### src/rtl/cpu_pkg.sv
// Shared CPU definitions: opcode constants, instruction field positions and
// the fetch-stage FSM state encoding.
package cpu_pkg;

  localparam logic [4:0] OP_RTYPE = 5'b00000;
  localparam logic [4:0] OP_LDR   = 5'b00001;
  localparam logic [4:0] OP_STR   = 5'b00010;
  localparam logic [4:0] OP_BEQ   = 5'b00011;
  localparam logic [4:0] OP_ADDI  = 5'b00100;

  localparam int OPC_HI = 31;
  localparam int OPC_LO = 27;
  localparam int ALU_HI = 26;
  localparam int ALU_LO = 24;
  localparam int RD_HI  = 23;
  localparam int RD_LO  = 20;
  localparam int RN_HI  = 19;
  localparam int RN_LO  = 16;
  localparam int RM_HI  = 15;
  localparam int RM_LO  = 12;
  localparam int IMM_HI = 15;
  localparam int IMM_LO = 0;

  typedef enum logic [1:0] {
    ST_FETCH = 2'd0,
    ST_WAIT  = 2'd1,
    ST_HOLD  = 2'd2
  } fetch_state_e;

  function automatic logic is_legal_op(input logic [4:0] op);
    logic legal;
    legal = 1'b0;
    case (op)
      OP_RTYPE, OP_LDR, OP_STR, OP_BEQ, OP_ADDI: legal = 1'b1;
      default: legal = 1'b0;
    endcase
    return legal;
  endfunction

endpackage

### src/rtl/fetch_stage_if.sv
// Instruction-memory read channel. imem_req is held with a stable imem_addr
// until the cycle imem_ack is high; imem_rdata is valid only in that cycle.
interface fetch_stage_if;
  logic        imem_req;
  logic [31:0] imem_addr;
  logic        imem_ack;
  logic [31:0] imem_rdata;

  modport master (output imem_req, output imem_addr, input imem_ack, input imem_rdata);
  modport slave  (input imem_req, input imem_addr, output imem_ack, output imem_rdata);
endinterface

### src/rtl/fetch_stage_pc_reg.sv
// Program counter: reset to RESET_PC, load on redirect, else step on capture.
module pc_reg #(
  parameter logic [31:0] RESET_PC = 32'h0000_0000,
  parameter int          PC_STEP  = 4
) (
  input  logic        clk,
  input  logic        rst,
  input  logic        load_i,
  input  logic [31:0] target_i,
  input  logic        inc_i,
  output logic [31:0] pc_o
);

  logic [31:0] pc_q;
  logic [31:0] pc_d;

  always_comb begin
    pc_d = pc_q;
    if (load_i) begin
      pc_d = target_i;
    end else if (inc_i) begin
      pc_d = pc_q + 32'(PC_STEP);
    end
  end

  always_ff @(posedge clk) begin
    if (rst) begin
      pc_q <= RESET_PC;
    end else begin
      pc_q <= pc_d;
    end
  end

  assign pc_o = pc_q;

endmodule

### src/rtl/fetch_stage.sv
// Instruction fetch stage: one outstanding imem read, branch redirect with
// squash of in-flight words, and a decode-side output register with stall.
module fetch_stage
  import cpu_pkg::*;
#(
  parameter logic [31:0] RESET_PC = 32'h0000_0000,
  parameter int          PC_STEP  = 4
) (
  input  logic          clk,
  input  logic          rst,
  fetch_stage_if.master imem,
  input  logic          br_taken,
  input  logic [31:0]   br_target,
  input  logic          id_stall,
  output logic          if_valid,
  output logic [31:0]   if_instr,
  output logic [31:0]   if_pc,
  output logic [4:0]    opcode,
  output logic [2:0]    aluop,
  output logic [3:0]    rd,
  output logic [3:0]    rn,
  output logic [3:0]    rm,
  output logic [15:0]   imm16,
  output logic          illegal,
  output fetch_state_e  dbg_state_o
);

  fetch_state_e state_q, state_d;
  logic         squash_q, squash_d;
  logic         valid_q, valid_d;
  logic [31:0]  instr_q, instr_d;
  logic [31:0]  ipc_q, ipc_d;
  logic [31:0]  addr_q, addr_d;
  logic [31:0]  pc;
  logic         pc_load;
  logic         pc_inc;
  logic         req_c;
  logic [31:0]  addr_c;
  logic         consumed;

  pc_reg #(.RESET_PC(RESET_PC), .PC_STEP(PC_STEP)) u_pc_reg (
    .clk      (clk),
    .rst      (rst),
    .load_i   (pc_load),
    .target_i (br_target),
    .inc_i    (pc_inc),
    .pc_o     (pc)
  );

  assign consumed = valid_q && !id_stall;

  always_comb begin
    state_d  = state_q;
    squash_d = squash_q;
    valid_d  = valid_q;
    instr_d  = instr_q;
    ipc_d    = ipc_q;
    addr_d   = addr_q;
    pc_load  = 1'b0;
    pc_inc   = 1'b0;
    req_c    = 1'b0;
    addr_c   = pc;
    if (consumed) valid_d = 1'b0;
    case (state_q)
      ST_FETCH: begin
        // A stalled, still-valid word must not be overwritten, so no request.
        req_c = !(valid_q && id_stall);
        if (br_taken) begin
          pc_load = 1'b1;
          valid_d = 1'b0;
          if (req_c && !imem.imem_ack) begin
            squash_d = 1'b1;
            addr_d   = pc;
            state_d  = ST_WAIT;
          end
        end else if (!req_c) begin
          state_d = ST_HOLD;
        end else if (imem.imem_ack) begin
          instr_d = imem.imem_rdata;
          ipc_d   = pc;
          valid_d = 1'b1;
          pc_inc  = 1'b1;
        end else begin
          addr_d  = pc;
          state_d = ST_WAIT;
        end
      end
      ST_WAIT: begin
        req_c  = 1'b1;
        addr_c = addr_q;
        if (imem.imem_ack) begin
          state_d  = ST_FETCH;
          squash_d = 1'b0;
          if (br_taken) begin
            pc_load = 1'b1;
            valid_d = 1'b0;
          end else if (!squash_q) begin
            instr_d = imem.imem_rdata;
            ipc_d   = addr_q;
            valid_d = 1'b1;
            pc_inc  = 1'b1;
          end
        end else if (br_taken) begin
          pc_load  = 1'b1;
          squash_d = 1'b1;
          valid_d  = 1'b0;
        end
      end
      ST_HOLD: begin
        if (br_taken) begin
          pc_load = 1'b1;
          valid_d = 1'b0;
          state_d = ST_FETCH;
        end else if (!id_stall) begin
          state_d = ST_FETCH;
        end
      end
      default: state_d = ST_FETCH;
    endcase
  end

  always_ff @(posedge clk) begin
    if (rst) begin
      state_q  <= ST_FETCH;
      squash_q <= 1'b0;
      valid_q  <= 1'b0;
      instr_q  <= 32'h0;
      ipc_q    <= 32'h0;
      addr_q   <= 32'h0;
    end else begin
      state_q  <= state_d;
      squash_q <= squash_d;
      valid_q  <= valid_d;
      instr_q  <= instr_d;
      ipc_q    <= ipc_d;
      addr_q   <= addr_d;
    end
  end

  assign imem.imem_req  = req_c && !rst;
  assign imem.imem_addr = addr_c;

  assign if_valid    = valid_q;
  assign if_instr    = instr_q;
  assign if_pc       = ipc_q;
  assign opcode      = instr_q[OPC_HI:OPC_LO];
  assign aluop       = instr_q[ALU_HI:ALU_LO];
  assign rd          = instr_q[RD_HI:RD_LO];
  assign rn          = instr_q[RN_HI:RN_LO];
  assign rm          = instr_q[RM_HI:RM_LO];
  assign imm16       = instr_q[IMM_HI:IMM_LO];
  assign illegal     = valid_q && !is_legal_op(instr_q[OPC_HI:OPC_LO]);
  assign dbg_state_o = state_q;

endmodule
### src/flat_wrapper.sv
// flat-port wrapper written by rule: the top's interface ports become plain ports
module fetch_stage_flat import cpu_pkg::*;
#(
  parameter logic [31:0] RESET_PC = 32'h0000_0000,
  parameter int          PC_STEP  = 4
)
  (clk, rst, br_taken, br_target, id_stall, if_valid, if_instr, if_pc, opcode, aluop, rd, rn, rm, imm16, illegal, dbg_state_o, imem_imem_req, imem_imem_addr, imem_imem_ack, imem_imem_rdata);
  fetch_stage_if imem_i ();
  input  logic clk;
  input  logic rst;
  input  logic br_taken;
  input  logic [31:0] br_target;
  input  logic id_stall;
  output logic if_valid;
  output logic [31:0] if_instr;
  output logic [31:0] if_pc;
  output logic [4:0] opcode;
  output logic [2:0] aluop;
  output logic [3:0] rd;
  output logic [3:0] rn;
  output logic [3:0] rm;
  output logic [15:0] imm16;
  output logic illegal;
  output fetch_state_e dbg_state_o;
  output wire logic [$bits(imem_i.imem_req)-1:0] imem_imem_req;
  output wire logic [$bits(imem_i.imem_addr)-1:0] imem_imem_addr;
  input wire logic [$bits(imem_i.imem_ack)-1:0] imem_imem_ack;
  input wire logic [$bits(imem_i.imem_rdata)-1:0] imem_imem_rdata;
  assign imem_imem_req = imem_i.imem_req;
  assign imem_imem_addr = imem_i.imem_addr;
  assign imem_i.imem_ack = imem_imem_ack;
  assign imem_i.imem_rdata = imem_imem_rdata;
  fetch_stage #(.RESET_PC(RESET_PC), .PC_STEP(PC_STEP)) u_core (.clk(clk), .rst(rst), .imem(imem_i), .br_taken(br_taken), .br_target(br_target), .id_stall(id_stall), .if_valid(if_valid), .if_instr(if_instr), .if_pc(if_pc), .opcode(opcode), .aluop(aluop), .rd(rd), .rn(rn), .rm(rm), .imm16(imm16), .illegal(illegal), .dbg_state_o(dbg_state_o));
endmodule
### config.mk
export PLATFORM = ihp-sg13g2
export DESIGN_NAME = fetch_stage_flat
export DESIGN_NICKNAME = d
export VERILOG_FILES = /design/src/rtl/cpu_pkg.sv /design/src/rtl/fetch_stage_if.sv /design/src/rtl/fetch_stage_pc_reg.sv /design/src/rtl/fetch_stage.sv /design/src/flat_wrapper.sv
export SDC_FILE = /design/constraint.sdc
export NUM_CORES = 1
export LEC_CHECK = 0
export BUFFER_PORTS_ARGS = -buffer_cell sg13g2_buf_2
export CORE_ASPECT_RATIO = 1.4
export CORE_MARGIN = 24
export CORE_UTILIZATION = 24
export DETAILED_ROUTE_END_ITERATION = 8
export PLACE_DENSITY = 0.4
export SLEW_MARGIN = 10
export SYNTH_ARGS = -nofsm -noshare
export SYNTH_HDL_FRONTEND = slang
export SYNTH_HIERARCHICAL = 1
export SYNTH_SLANG_ARGS = --single-unit
### constraint.sdc
create_clock -name clk -period 3.8 [get_ports clk]
set_input_delay 0.38 -clock clk [delete_from_list [all_inputs] [get_ports clk]]
set_output_delay 0.38 -clock clk [all_outputs]
set_load 0.02 [all_outputs]
==> load_flow_metrics.sql, run 1 <==
INSERT INTO impl_metrics (metric_group, metric, value, unit) VALUES
('status', 'run_status', 'finished with violations', ''),
('status', 'failed_checks', 'max-fanout violations', ''),
('synth', 'synth.yosys.seq_area_share', '51.6', '%'),
('synth', 'postSynth.topFlopCell', 'sg13g2_dfrbpq_1', ''),
('clocking', 'clock_tree_from_tritoncts', 'done', ''),
('power_and_ir_drop', 'design_power', '0.00414', 'W'),
('synth', 'synth.avg_cell_area', '15.9', 'um2'),
('sta', 'final_max_slew_viol_count', '0', ''),
('cells_and_area', 'drive_gt1_share', '22.2', '%'),
('clocking', 'cell_chosen_for_the_clock_root', 'sg13g2_buf_8', ''),
('sta', 'rsz0062_at_grt', 'false', ''),
('setup_path', 'required', '4.03', 'ns'),
('detailed_routing', 'dr_vias_cell', '5.42', ''),
('synth', 'synth_top_cell_by_area', 'sg13g2_dfrbpq_1', ''),
('detailed_routing', 'wl_metal2', '17400', 'um'),
('grt', 'antenna_violations_before_repair', '0', ''),
('power_and_ir_drop', 'worst_ir_drop_vdd', '2310', 'uV'),
('power_and_ir_drop', 'p_leak', '2220', 'nW'),
('sta', 'pins_over_their_fanout_limit', '1', ''),
('detailed_routing', 'detail_route.first_pass.iterations', '4', ''),
('detailed_routing', 'detail_route.drc_violations', '0', ''),
('setup_path', 'critical_path.slowest_cell', 'sg13g2_nand4_1', ''),
('grt', 'groute.layer.metal3.usage', '10.4', '%'),
('grt', 'groute.usage.overall', '5.92', '%'),
('setup_path', 'critPathMaxFanout', '8', ''),
('synth', 'syn-cell-area', '12500', 'um2'),
('clocking', 'post_cts_resized', '0', ''),
('grt', 'busiest_layer', 'Metal2', ''),
('setup_path', 'crit_chain', 'buf_1 > nand2_1 > nand4_1 > inv_1 > and4_1 > and4_1 > buf_1 > buf_1 > a21oi_1 > nor4_1', ''),
('setup_path', 'critical_path.most_common_cell', 'sg13g2_buf_1', ''),
('synth', 'ys_top_cells_by_area', 'sg13g2_dfrbpq_1, sg13g2_nand2_1, sg13g2_a21oi_1', ''),
('clocking', 'tritoncts_num_sinks', '132', ''),
('placement', 'buffer_ports.inserted', '205', ''),
('sta', 'totalNegativeSetupSlack', '0', 'ns'),
('clocking', 'worst_setup_hold_path_clk_slew', '0.03', 'ns'),
('sta', 'slew_headroom', '80.7', '%'),
('placement', 'dpl_wire_length', '27100', 'um'),
('floorplanning', 'floorplan.io_pins', '206', ''),
('clocking', 'post-cts-setup-buffers', '0', ''),
('floorplanning', 'die_area', '76800', 'um2'),
('setup_path', 'reg2reg_slack', '1.53', 'ns'),
('cells_and_area', 'fin_nets', '1223', ''),
('clocking', 'cts_made_buffers', '49', ''),
('sta', 'clock-skew-final', '0.00592', 'ns'),
('floorplanning', 'initial_utilization', '24.6', '%'),
('setup_path', 'critical_path.max_stage_delay', '0.35', 'ns'),
('synth', 'yosysUniqueCellTypes', '30', ''),
('detailed_routing', 'detail_route.iter0.violations', '252', ''),
('synth', 'synth-warning-count', '5', ''),
('floorplanning', 'core-area', '51100', 'um2'),
('clocking', 'insertion_delay', '0.37', 'ns'),
('grt', 'grt_max_degree', '17', ''),
('synth', 'post_synth_inst_count', '788', ''),
('cells_and_area', 'syn2layout_area_growth', '31.7', '%'),
('cells_and_area', 'fillers', '3487', ''),
('worst_hold_path', 'timing.hold.worst.class', 'input port to flip-flop', ''),
('synth', 'yosys.cell_count.top_type', 'sg13g2_nand2_1', ''),
('sta', 'layout_worst_path_cycle_share', '59.7', '%'),
('grt', 'overflow', '0', ''),
('floorplanning', 'die_span_in_x', '241', 'um'),
('setup_path', 'worst-endpoint-arrival', '2.50', 'ns'),
('detailed_routing', 'antenna_violating_nets_post_route', '0', ''),
('cells_and_area', 'antenna-diode-count', '0', ''),
('floorplanning', 'vertical_die_dimension', '318', 'um'),
('grt', 'first_global_vias', '6728', ''),
('synth', 'synth.ff_latch_count', '132', ''),
('detailed_routing', 'totalWireLength', '34400', 'um'),
('detailed_routing', 'metal3_wirelength', '16800', 'um'),
('setup_path', 'critical_path.startpoint_type', 'flip-flop', ''),
('detailed_routing', 'post_drt_wl_per_cell', '29.7', 'um'),
('grt', 'grt_first_pass_wirelength', '50800', 'um');
[worst paths after layout]
check / depth (start not counted) / to / start
max: 10 / u_core/u_pc_reg/pc_o[22] / u_core/dbg_state_o[0]
min reg2reg: 2 / u_core/addr_q[16] / u_core/addr_q[16]
min: 3 / u_core/if_instr[12] / imem_imem_rdata[12]
max reg2reg: 10 / u_core/u_pc_reg/pc_o[22] / u_core/dbg_state_o[0]
[routing by layer]
metal	part of all wire (%)	up-vias
Metal5	0	-
Metal3	49	55
Metal4	0.68	0
Metal1	-	3359
Metal2	51	2854
[cells in the final DEF, fill, tap and decap left out, types with 3 or more instances in the layout]
| cell | n |
|---|---|
| sg13g2_nor4_1 | 21 |
| sg13g2_nand2b_1 | 4 |
| sg13g2_xnor2_1 | 8 |
| sg13g2_or2_1 | 10 |
| sg13g2_o21ai_1 | 19 |
| sg13g2_mux2_1 | 32 |
| sg13g2_nand2_1 | 151 |
| sg13g2_nor2b_1 | 5 |
| sg13g2_inv_1 | 21 |
| sg13g2_nand3_1 | 16 |
| sg13g2_buf_1 | 72 |
| sg13g2_a21oi_1 | 95 |
| sg13g2_dfrbpq_1 | 132 |
| sg13g2_buf_2 | 205 |
| sg13g2_and4_1 | 14 |
| sg13g2_nor4_2 | 3 |
| sg13g2_xor2_1 | 3 |
| sg13g2_a22oi_1 | 3 |
| sg13g2_nor3_1 | 50 |
| sg13g2_nor2_1 | 84 |
| sg13g2_buf_8 | 33 |
| sg13g2_tiehi | 132 |
| sg13g2_and3_1 | 3 |
| sg13g2_nand4_1 | 15 |
| sg13g2_buf_16 | 16 |
[state kept, by name (all words and copies together) (netlist names)]
register / cells
u_core/addr_q: 32
u_core/if_instr: 32
u_core/if_pc: 32
u_core/u_pc_reg/pc_o: 32
u_core/dbg_state_o: 2
u_core/if_valid: 1
u_core/squash_q: 1
[kinds of logic after synthesis]
| group | Yosys count | synth area share (%) |
|---|---|---|
| AND/OR/NAND/NOR | 381 | 25.8 |
| flip-flops | 132 | 51.6 |
| AO/OA/AOI/OAI | 121 | 8.94 |
| other | 2 | 0.116 |
| multiplexers | 32 | 4.63 |
| buffers and inverters | 109 | 7.71 |
| XOR/XNOR | 11 | 1.27 |
[cell type report]
cell class	instances	area (um2)	share of cell area (%)
clock buffers	49	1500	9.10
clock inverters	4	21.8	0.132
inverters	17	92.5	0.560
multi-input cells	545	5090	30.8
flip-flops and latches	132	6470	39.1
tie cells	132	958	5.80
repair buffers	277	2380	14.4
[where the power goes]
group	switching [W]	internal, W
clock network	0.000527	0.00125
logic	0.000213	0.000131
registers	0.0000448	0.00198
total	0.000784	0.00336
[worst max-delay path, delay by kind of cell (launching register included)]
| family | cells | cell delay, ns |
|---|---|---|
| DFF | 1 | 0.21 |
| AOI/OAI and AO/OA | 1 | 0.10 |
| buffers and inverters | 4 | 0.71 |
| and+or+nand+nor | 5 | 1.10 |
[through the flow]
step	setup slack (ns)	area, um2	utilization [%]	instances	hold WS [ns]
after detailed placement	1.28	15000	29.4	1103	0.290
after global routing	1.19	16500	32.4	1156	0.132
after CTS	1.46	16500	32.4	1156	0.140
after floorplan	2.01	13500	-	918	0.277
after global placement	1.33	15000	29.4	1103	0.286
final	1.53	16500	32.4	1156	0.176
Power figures use the tool's default switching activity.
==> run 2: changes to the inputs <==
- PLACE_DENSITY: 0.4 -> 0.42
- clock period: 3.8 -> 1.8 ns (I/O delays scaled with it)
==> run 2 against run 1 <==
The run still ends with max-fanout violations unresolved. Global-route usage barely moved. Final area rose by 7.0%. Clock skew fell by 0.0012 ns. Critical path type is now flip-flop to primary output. Largest power group unchanged.
==> load_flow_metrics.sql, run 2 (same netlist as run 1, synthesis figures left out) <==
INSERT INTO impl_metrics (metric_group, metric, value, unit) VALUES
('clocking', 'tritoncts_num_sinks', '132', ''),
('power_and_ir_drop', 'p_leak', '2170', 'nW'),
('placement', 'buffer_ports.inserted', '205', ''),
('sta', 'totalNegativeSetupSlack', '0', 'ns'),
('sta', 'hold_viol_final', '0', ''),
('cells_and_area', 'antenna-diode-count', '0', ''),
('clocking', 'insertion_delay', '0.37', 'ns'),
('sta', 'layout_worst_path_cycle_share', '91.0', '%'),
('grt', 'first_global_vias', '7015', ''),
('setup_path', 'reg2reg_slack', '0.25', 'ns'),
('setup_path', 'required', '1.62', 'ns'),
('grt', 'groute.layer.metal3.usage', '9.99', '%'),
('clocking', 'cell_chosen_for_the_clock_root', 'sg13g2_buf_8', ''),
('grt', 'grt_max_degree', '17', ''),
('floorplanning', 'initial_utilization', '24.6', '%'),
('cells_and_area', 'final_common_cell', 'sg13g2_buf_2', ''),
('sta', 'pins_over_their_fanout_limit', '1', ''),
('detailed_routing', 'totalWireLength', '34400', 'um'),
('floorplanning', 'rows', '70', ''),
('setup_path', 'worst_setup_path_type', 'flip-flop to primary output', ''),
('sta', 'timing.final.crit_period', '1.64', 'ns'),
('grt', 'groute.usage.overall', '5.91', '%'),
('floorplanning', 'core-area', '51100', 'um2'),
('floorplanning', 'number_of_tap_cells_inserted', '0', ''),
('cells_and_area', 'instances_no_fill', '1236', ''),
('setup_path', 'critPathMaxFanout', '8', ''),
('cells_and_area', 'syn2layout_area_growth', '40.9', '%'),
('clocking', 'clock_tree_from_tritoncts', 'done', ''),
('sta', 'fmax', '611', 'MHz'),
('worst_hold_path', 'timing.hold.worst.class', 'input port to flip-flop', ''),
('setup_path', 'worst-endpoint-arrival', '1.46', 'ns'),
('setup_path', 'worstReg2RegEnd', 'u_core/u_pc_reg/pc_o[14]', ''),
('run', 'max_cap_viol_count', '0', ''),
('placement', 'place_worst_setup_slack', '0.0547', 'ns'),
('detailed_routing', 'detail_route.drc_violations', '0', ''),
('grt', 'grt_first_pass_wirelength', '51000', 'um'),
('clocking', 'max-clock-path-buffers', '3', ''),
('clocking', 'cts_made_buffers', '49', ''),
('floorplanning', 'vertical_die_dimension', '318', 'um'),
('cells_and_area', 'most-common-layout-cells', 'sg13g2_buf_2, sg13g2_nand2_1, sg13g2_dfrbpq_1, sg13g2_tiehi, sg13g2_a21oi_1', ''),
('detailed_routing', 'detail_route.first_pass.iterations', '4', ''),
('grt', 'antenna_violations_before_repair', '0', ''),
('sta', 'slew_headroom', '87.2', '%'),
('sta', 'worst_slew_pin_slew', '0.322', 'ns'),
('grt', 'busiest_layer', 'Metal2', ''),
('setup_path', 'crit_end', 'imem_imem_addr[13]', ''),
('status', 'run_status', 'finished with violations', ''),
('setup_path', 'crit_start', 'u_core/dbg_state_o[0]', ''),
('sta', 'final_max_slew_viol_count', '0', ''),
('power_and_ir_drop', 'design_power', '0.00884', 'W'),
('detailed_routing', 'detail_route.iter0.violations', '194', ''),
('cells_and_area', 'fin_nets', '1303', ''),
('clocking', 'worst_setup_hold_path_clk_slew', '0.03', 'ns'),
('detailed_routing', 'via_count', '6527', ''),
('setup_path', 'critical_path.startpoint_type', 'flip-flop', ''),
('sta', 'final-setup-viol-count', '0', ''),
('clocking', 'clock_tree.htree_level_count', '5', ''),
('setup_path', 'ff2ff_path_depth', '9', ''),
('power_and_ir_drop', 'pwr_density_cell', '500', 'nW/um2'),
('floorplanning', 'die_area', '76800', 'um2'),
('grt', 'overflow', '0', ''),
('sta', 'worst_slack', '0.162', 'ns'),
('status', 'failed_checks', 'max-fanout violations', ''),
('placement', 'gp_congestion', '0.570', ''),
('power_and_ir_drop', 'worst_ir_drop_vdd', '9460', 'uV'),
('floorplanning', 'floorplan.io_pins', '206', ''),
('setup_path', 'worst_r2r_startpoint', 'u_core/dbg_state_o[0]', ''),
('sta', 'hold_slack', '0.0311', 'ns'),
('floorplanning', 'die_span_in_x', '241', 'um'),
('sta', 'clock-skew-final', '0.00475', 'ns'),
('placement', 'dpl_wire_length', '27300', 'um'),
('detailed_routing', 'post_drt_wl_per_cell', '27.9', 'um'),
('sta', 'rsz0062_at_grt', 'false', ''),
('detailed_routing', 'antenna_violating_nets_post_route', '0', ''),
('placement', 'numPlacedInstances', '1125', ''),
('detailed_routing', 'dr_vias_cell', '5.28', ''),
('setup_path', 'setup.worst_path.end_class', 'primary output', ''),
('cells_and_area', 'drive_gt1_share', '22.3', '%'),
('grt', 'metal2_resource_use_gr', '13.8', '%'),
('grt', 'global_routing_usage_on_metal4', '0.223', '%');
==> run 2: cell count changes in the layout (fill, tap and decap cells not counted), sizes merged <==
cell         before  now
dlygate4sd3       0   57
buf             326  349
==> run 2: how the worst min path moves through the flow <==
stage                                 start                        to  slack, ns  cells after the start
final                         br_target[25]  u_core/u_pc_reg/pc_o[25]       0.03                      3
after global routing          br_target[12]  u_core/u_pc_reg/pc_o[12]      0.007                      3
after CTS                     br_target[12]  u_core/u_pc_reg/pc_o[12]       0.01                      3
after detailed placement  u_core/addr_q[18]         u_core/addr_q[18]       0.29                      2
after global placement    u_core/addr_q[18]         u_core/addr_q[18]       0.28                      2
after floorplan               imem_imem_ack     u_core/dbg_state_o[0]       0.23                      1
==> run 2: timing repair <==
item,4_1_cts,5_1_grt
gates cloned,0,0
setup buffers,0,1
pin swaps,0,2
hold buffers,57,0
hold endpoints to repair,57,0
gates resized for setup,2,2
endpoints found under the setup margin,11,35
==> run 2: stage by stage <==
| stage | utilization [%] | cell area [um2] |
|---|---|---|
| after floorplan | - | 13500 |
| after global placement | 29.8 | 15200 |
| after detailed placement | 29.8 | 15200 |
| after CTS | 34.6 | 17700 |
| after global routing | 34.6 | 17700 |
| final | 34.6 | 17700 |
==> run 2: worst max-delay path: stages, from the launching register on <==
cell and delay (ns):
sg13g2_dfrbpq_1 0.21, sg13g2_buf_2 0.13, sg13g2_nand2b_1 0.09, sg13g2_buf_2 0.14, sg13g2_buf_2 0.17, sg13g2_mux2_1 0.20, sg13g2_buf_2 0.13
==> run 2: area by class of cell <==
type                    instances  area, um2
inverters                      17       92.5
flip-flops and latches        132       6470
clock buffers                  49       1500
multi-input cells             545       5090
fillers                      3391      33400
clock inverters                 4       21.8
repair buffers                357       3530
tie cells                     132        958
==> run 2: metal layers <==
layer | vias up | routed length (um)
Metal1 | 3514 | -
Metal2 | 2969 | 17700
Metal3 | 44 | 16300
Metal4 | 0 | 452
Metal5 | - | 0
==> run 2: where the power goes <==
group / internal, W / switching [W]
clock: 0.00264 / 0.00111
sequential: 0.00417 / 0.0000929
combinational: 0.000355 / 0.000463
==> run 3: changes to the inputs <==
- CELL_PAD_IN_SITES_DETAIL_PLACEMENT: unset -> 1
- CELL_PAD_IN_SITES_GLOBAL_PLACEMENT: unset -> 1
- PLACE_DENSITY: 0.42 -> 0.5
- clock period: 1.8 -> 2.1 ns (I/O delays scaled with it)
==> run 3 against run 2 <==
The flow still finishes with violations (max-fanout violations). Final area fell by 2.1%. Die area unchanged. First-iteration DRC count is 17% higher. Critical path depth is the same. Count of clock-buffer cells in the layout did not move. Via count is essentially flat.
==> load_flow_metrics.sql, run 3 (same netlist as run 1, synthesis figures left out) <==
INSERT INTO impl_metrics (metric_group, metric, value, unit) VALUES
('floorplanning', 'floorplan.io_pins', '206', ''),
('cells_and_area', 'final_common_cell', 'sg13g2_buf_2', ''),
('sta', 'layout_worst_path_cycle_share', '89.2', '%'),
('sta', 'totalNegativeSetupSlack', '0', 'ns'),
('floorplanning', 'die_span_in_x', '241', 'um'),
('detailed_routing', 'via_count', '6521', ''),
('detailed_routing', 'totalWireLength', '36100', 'um'),
('setup_path', 'worstPathBufferInverterCount', '4', ''),
('worst_hold_path', 'timing.hold.worst_endpoint', 'u_core/if_instr[1]', ''),
('sta', 'worst_slew_pin_slew', '0.592', 'ns'),
('floorplanning', 'initial_utilization', '24.6', '%'),
('detailed_routing', 'detail_route.drc_violations', '0', ''),
('clocking', 'insertion_delay', '0.37', 'ns'),
('run', 'max_cap_viol_count', '0', ''),
('setup_path', 'setup.worst_path.end_class', 'primary output', ''),
('clocking', 'cell_chosen_for_the_clock_root', 'sg13g2_buf_8', ''),
('worst_hold_path', 'hold-path-cell-count', '3', ''),
('sta', 'final_max_slew_viol_count', '0', ''),
('worst_hold_path', 'timing.hold.worst.class', 'input port to flip-flop', ''),
('sta', 'clock-skew-final', '0.00732', 'ns'),
('cells_and_area', 'drive_gt1_share', '21.9', '%'),
('setup_path', 'critical_path.most_common_cell', 'sg13g2_buf_1', ''),
('grt', 'antenna_violations_before_repair', '0', ''),
('cells_and_area', 'most-common-layout-cells', 'sg13g2_buf_2, sg13g2_nand2_1, sg13g2_dfrbpq_1, sg13g2_tiehi, sg13g2_a21oi_1', ''),
('power_and_ir_drop', 'pwr_density_cell', '438', 'nW/um2'),
('clocking', 'worst_setup_hold_path_clk_slew', '0.03', 'ns'),
('sta', 'fmax', '534', 'MHz'),
('floorplanning', 'die_area', '76800', 'um2'),
('grt', 'groute.usage.overall', '6.22', '%'),
('cells_and_area', 'antenna-diode-count', '0', ''),
('sta', 'hold_viol_final', '0', ''),
('cells_and_area', 'final_area', '17300', 'um2'),
('worst_hold_path', 'holdCritStartpoint', 'imem_imem_rdata[1]', ''),
('cells_and_area', 'layout.core_utilization', '33.9', '%'),
('clocking', 'clock_tree_from_tritoncts', 'done', ''),
('floorplanning', 'number_of_tap_cells_inserted', '0', ''),
('clocking', 'post-cts-setup-buffers', '0', ''),
('setup_path', 'required', '1.89', 'ns'),
('setup_path', 'worstReg2RegEnd', 'u_core/u_pc_reg/pc_o[31]', ''),
('setup_path', 'cpLargestDelayFamily', 'buffers and inverters', ''),
('cells_and_area', 'fin_nets', '1278', ''),
('sta', 'pins_over_their_fanout_limit', '1', ''),
('cells_and_area', 'syn2layout_area_growth', '37.9', '%'),
('grt', 'first_global_vias', '7159', ''),
('clocking', 'tritoncts_num_sinks', '132', ''),
('setup_path', 'critPathMaxFanout', '8', ''),
('placement', 'buffer_ports.inserted', '205', ''),
('setup_path', 'worst-endpoint-arrival', '1.66', 'ns'),
('floorplanning', 'vertical_die_dimension', '318', 'um'),
('power_and_ir_drop', 'p_leak', '2100', 'nW'),
('floorplanning', 'core-area', '51100', 'um2'),
('status', 'failed_checks', 'max-fanout violations', ''),
('power_and_ir_drop', 'design_power', '0.00757', 'W'),
('clocking', 'post_cts_resized', '0', ''),
('detailed_routing', 'antenna_violating_nets_post_route', '0', ''),
('detailed_routing', 'post_drt_wl_per_cell', '29.8', 'um'),
('grt', 'metal2_resource_use_gr', '14.6', '%'),
('sta', 'timing.final.crit_period', '1.87', 'ns'),
('setup_path', 'worst_r2r_startpoint', 'u_core/dbg_state_o[0]', ''),
('grt', 'groute.layer.metal3.usage', '10.6', '%'),
('placement', 'gp_congestion', '0.585', ''),
('setup_path', 'crit_chain', 'buf_1 > nand2b_1 > buf_4 > buf_1 > mux2_1 > buf_2', ''),
('setup_path', 'critical_path.max_stage_delay', '0.24', 'ns'),
('placement', 'dpl_wire_length', '28600', 'um'),
('sta', 'slew_headroom', '76.4', '%'),
('placement', 'placed_area', '15100', 'um2'),
('clocking', 'cts_made_buffers', '49', ''),
('sta', 'rsz0062_at_grt', 'false', ''),
('floorplanning', 'rows', '70', ''),
('setup_path', 'ff2ff_path_depth', '8', ''),
('grt', 'busiest_layer', 'Metal2', ''),
('status', 'run_status', 'finished with violations', ''),
('setup_path', 'critical_path.slowest_cell', 'sg13g2_mux2_1', ''),
('clocking', 'clock_tree.htree_level_count', '5', ''),
('grt', 'grt_first_pass_wirelength', '53200', 'um'),
('detailed_routing', 'detail_route.iter0.violations', '227', ''),
('setup_path', 'worst_setup_path_type', 'flip-flop to primary output', ''),
('power_and_ir_drop', 'worst_ir_drop_vdd', '8450', 'uV'),
('detailed_routing', 'dr_vias_cell', '5.38', ''),
('grt', 'grt_max_degree', '17', ''),
('grt', 'overflow', '0', ''),
('setup_path', 'worstSetupPathDepth', '6', ''),
('sta', 'final-setup-viol-count', '0', ''),
('setup_path', 'critical_path.startpoint_type', 'flip-flop', ''),
('clocking', 'max-clock-path-buffers', '3', ''),
('grt', 'global_routing_usage_on_metal4', '0', '%'),
('setup_path', 'reg2reg_slack', '0.39', 'ns'),
('detailed_routing', 'detail_route.first_pass.iterations', '4', '');
-- run 3: changes by cell type in the layout (fill, tap and decap cells not counted) --
cell                  change
sg13g2_dlygate4sd3_1     -18
sg13g2_buf_1              +4
sg13g2_buf_4              -2
sg13g2_buf_2              -9
-- run 3: through the flow --
| stage | worst slack, ns | instances | hold slack (ns) |
|---|---|---|---|
| after floorplan | 0.380 | 918 | 0.263 |
| after global placement | 0.302 | 1119 | 0.285 |
| after detailed placement | 0.277 | 1119 | 0.289 |
| after CTS | 0.175 | 1208 | 0.000714 |
| after global routing | 0.0845 | 1211 | 0.000938 |
| final | 0.228 | 1211 | 0.0276 |
-- run 3: worst max-delay path by stage --
stage	to	from	slack, ns
final	imem_imem_addr[25]	u_core/dbg_state_o[1]	0.23
after global routing	imem_imem_addr[25]	u_core/dbg_state_o[1]	0.08
after CTS	imem_imem_addr[25]	u_core/dbg_state_o[1]	0.18
after detailed placement	u_core/u_pc_reg/pc_o[31]	imem_imem_ack	0.28
after global placement	u_core/u_pc_reg/pc_o[31]	imem_imem_ack	0.30
after floorplan	u_core/u_pc_reg/pc_o[14]	u_core/dbg_state_o[0]	0.38
-- run 3: metal layers --
layer / up-vias / wire, um
Metal1: 3468 / -
Metal2: 3032 / 18900
Metal3: 21 / 17200
Metal4: 0 / 75
Metal5: - / 0
-- run 3: area by class of cell --
type                    instances  area [um2]
clock buffers                  49        1500
clock inverters                 4        21.8
fillers                      3729       33800
inverters                      17        92.5
multi-input cells             545        5090
flip-flops and latches        132        6470
tie cells                     132         958
repair buffers                332        3160
-- run 3: worst min-delay path: stages --
cell and delay (ns):
sg13g2_buf_2 0.06, sg13g2_nand2_1 0.03, sg13g2_a21oi_1 0.05
-- run 3: timing repair --
item                       in CTS  in global routing
hold buffers                   36                  3
setup endpoints to repair       0                  0
hold endpoints to repair       36                  3
-- run 3: power breakdown --
part	switching, W	internal, W
registers	0.0000814	0.00358
clock network	0.000965	0.00226
logic	0.000402	0.000282
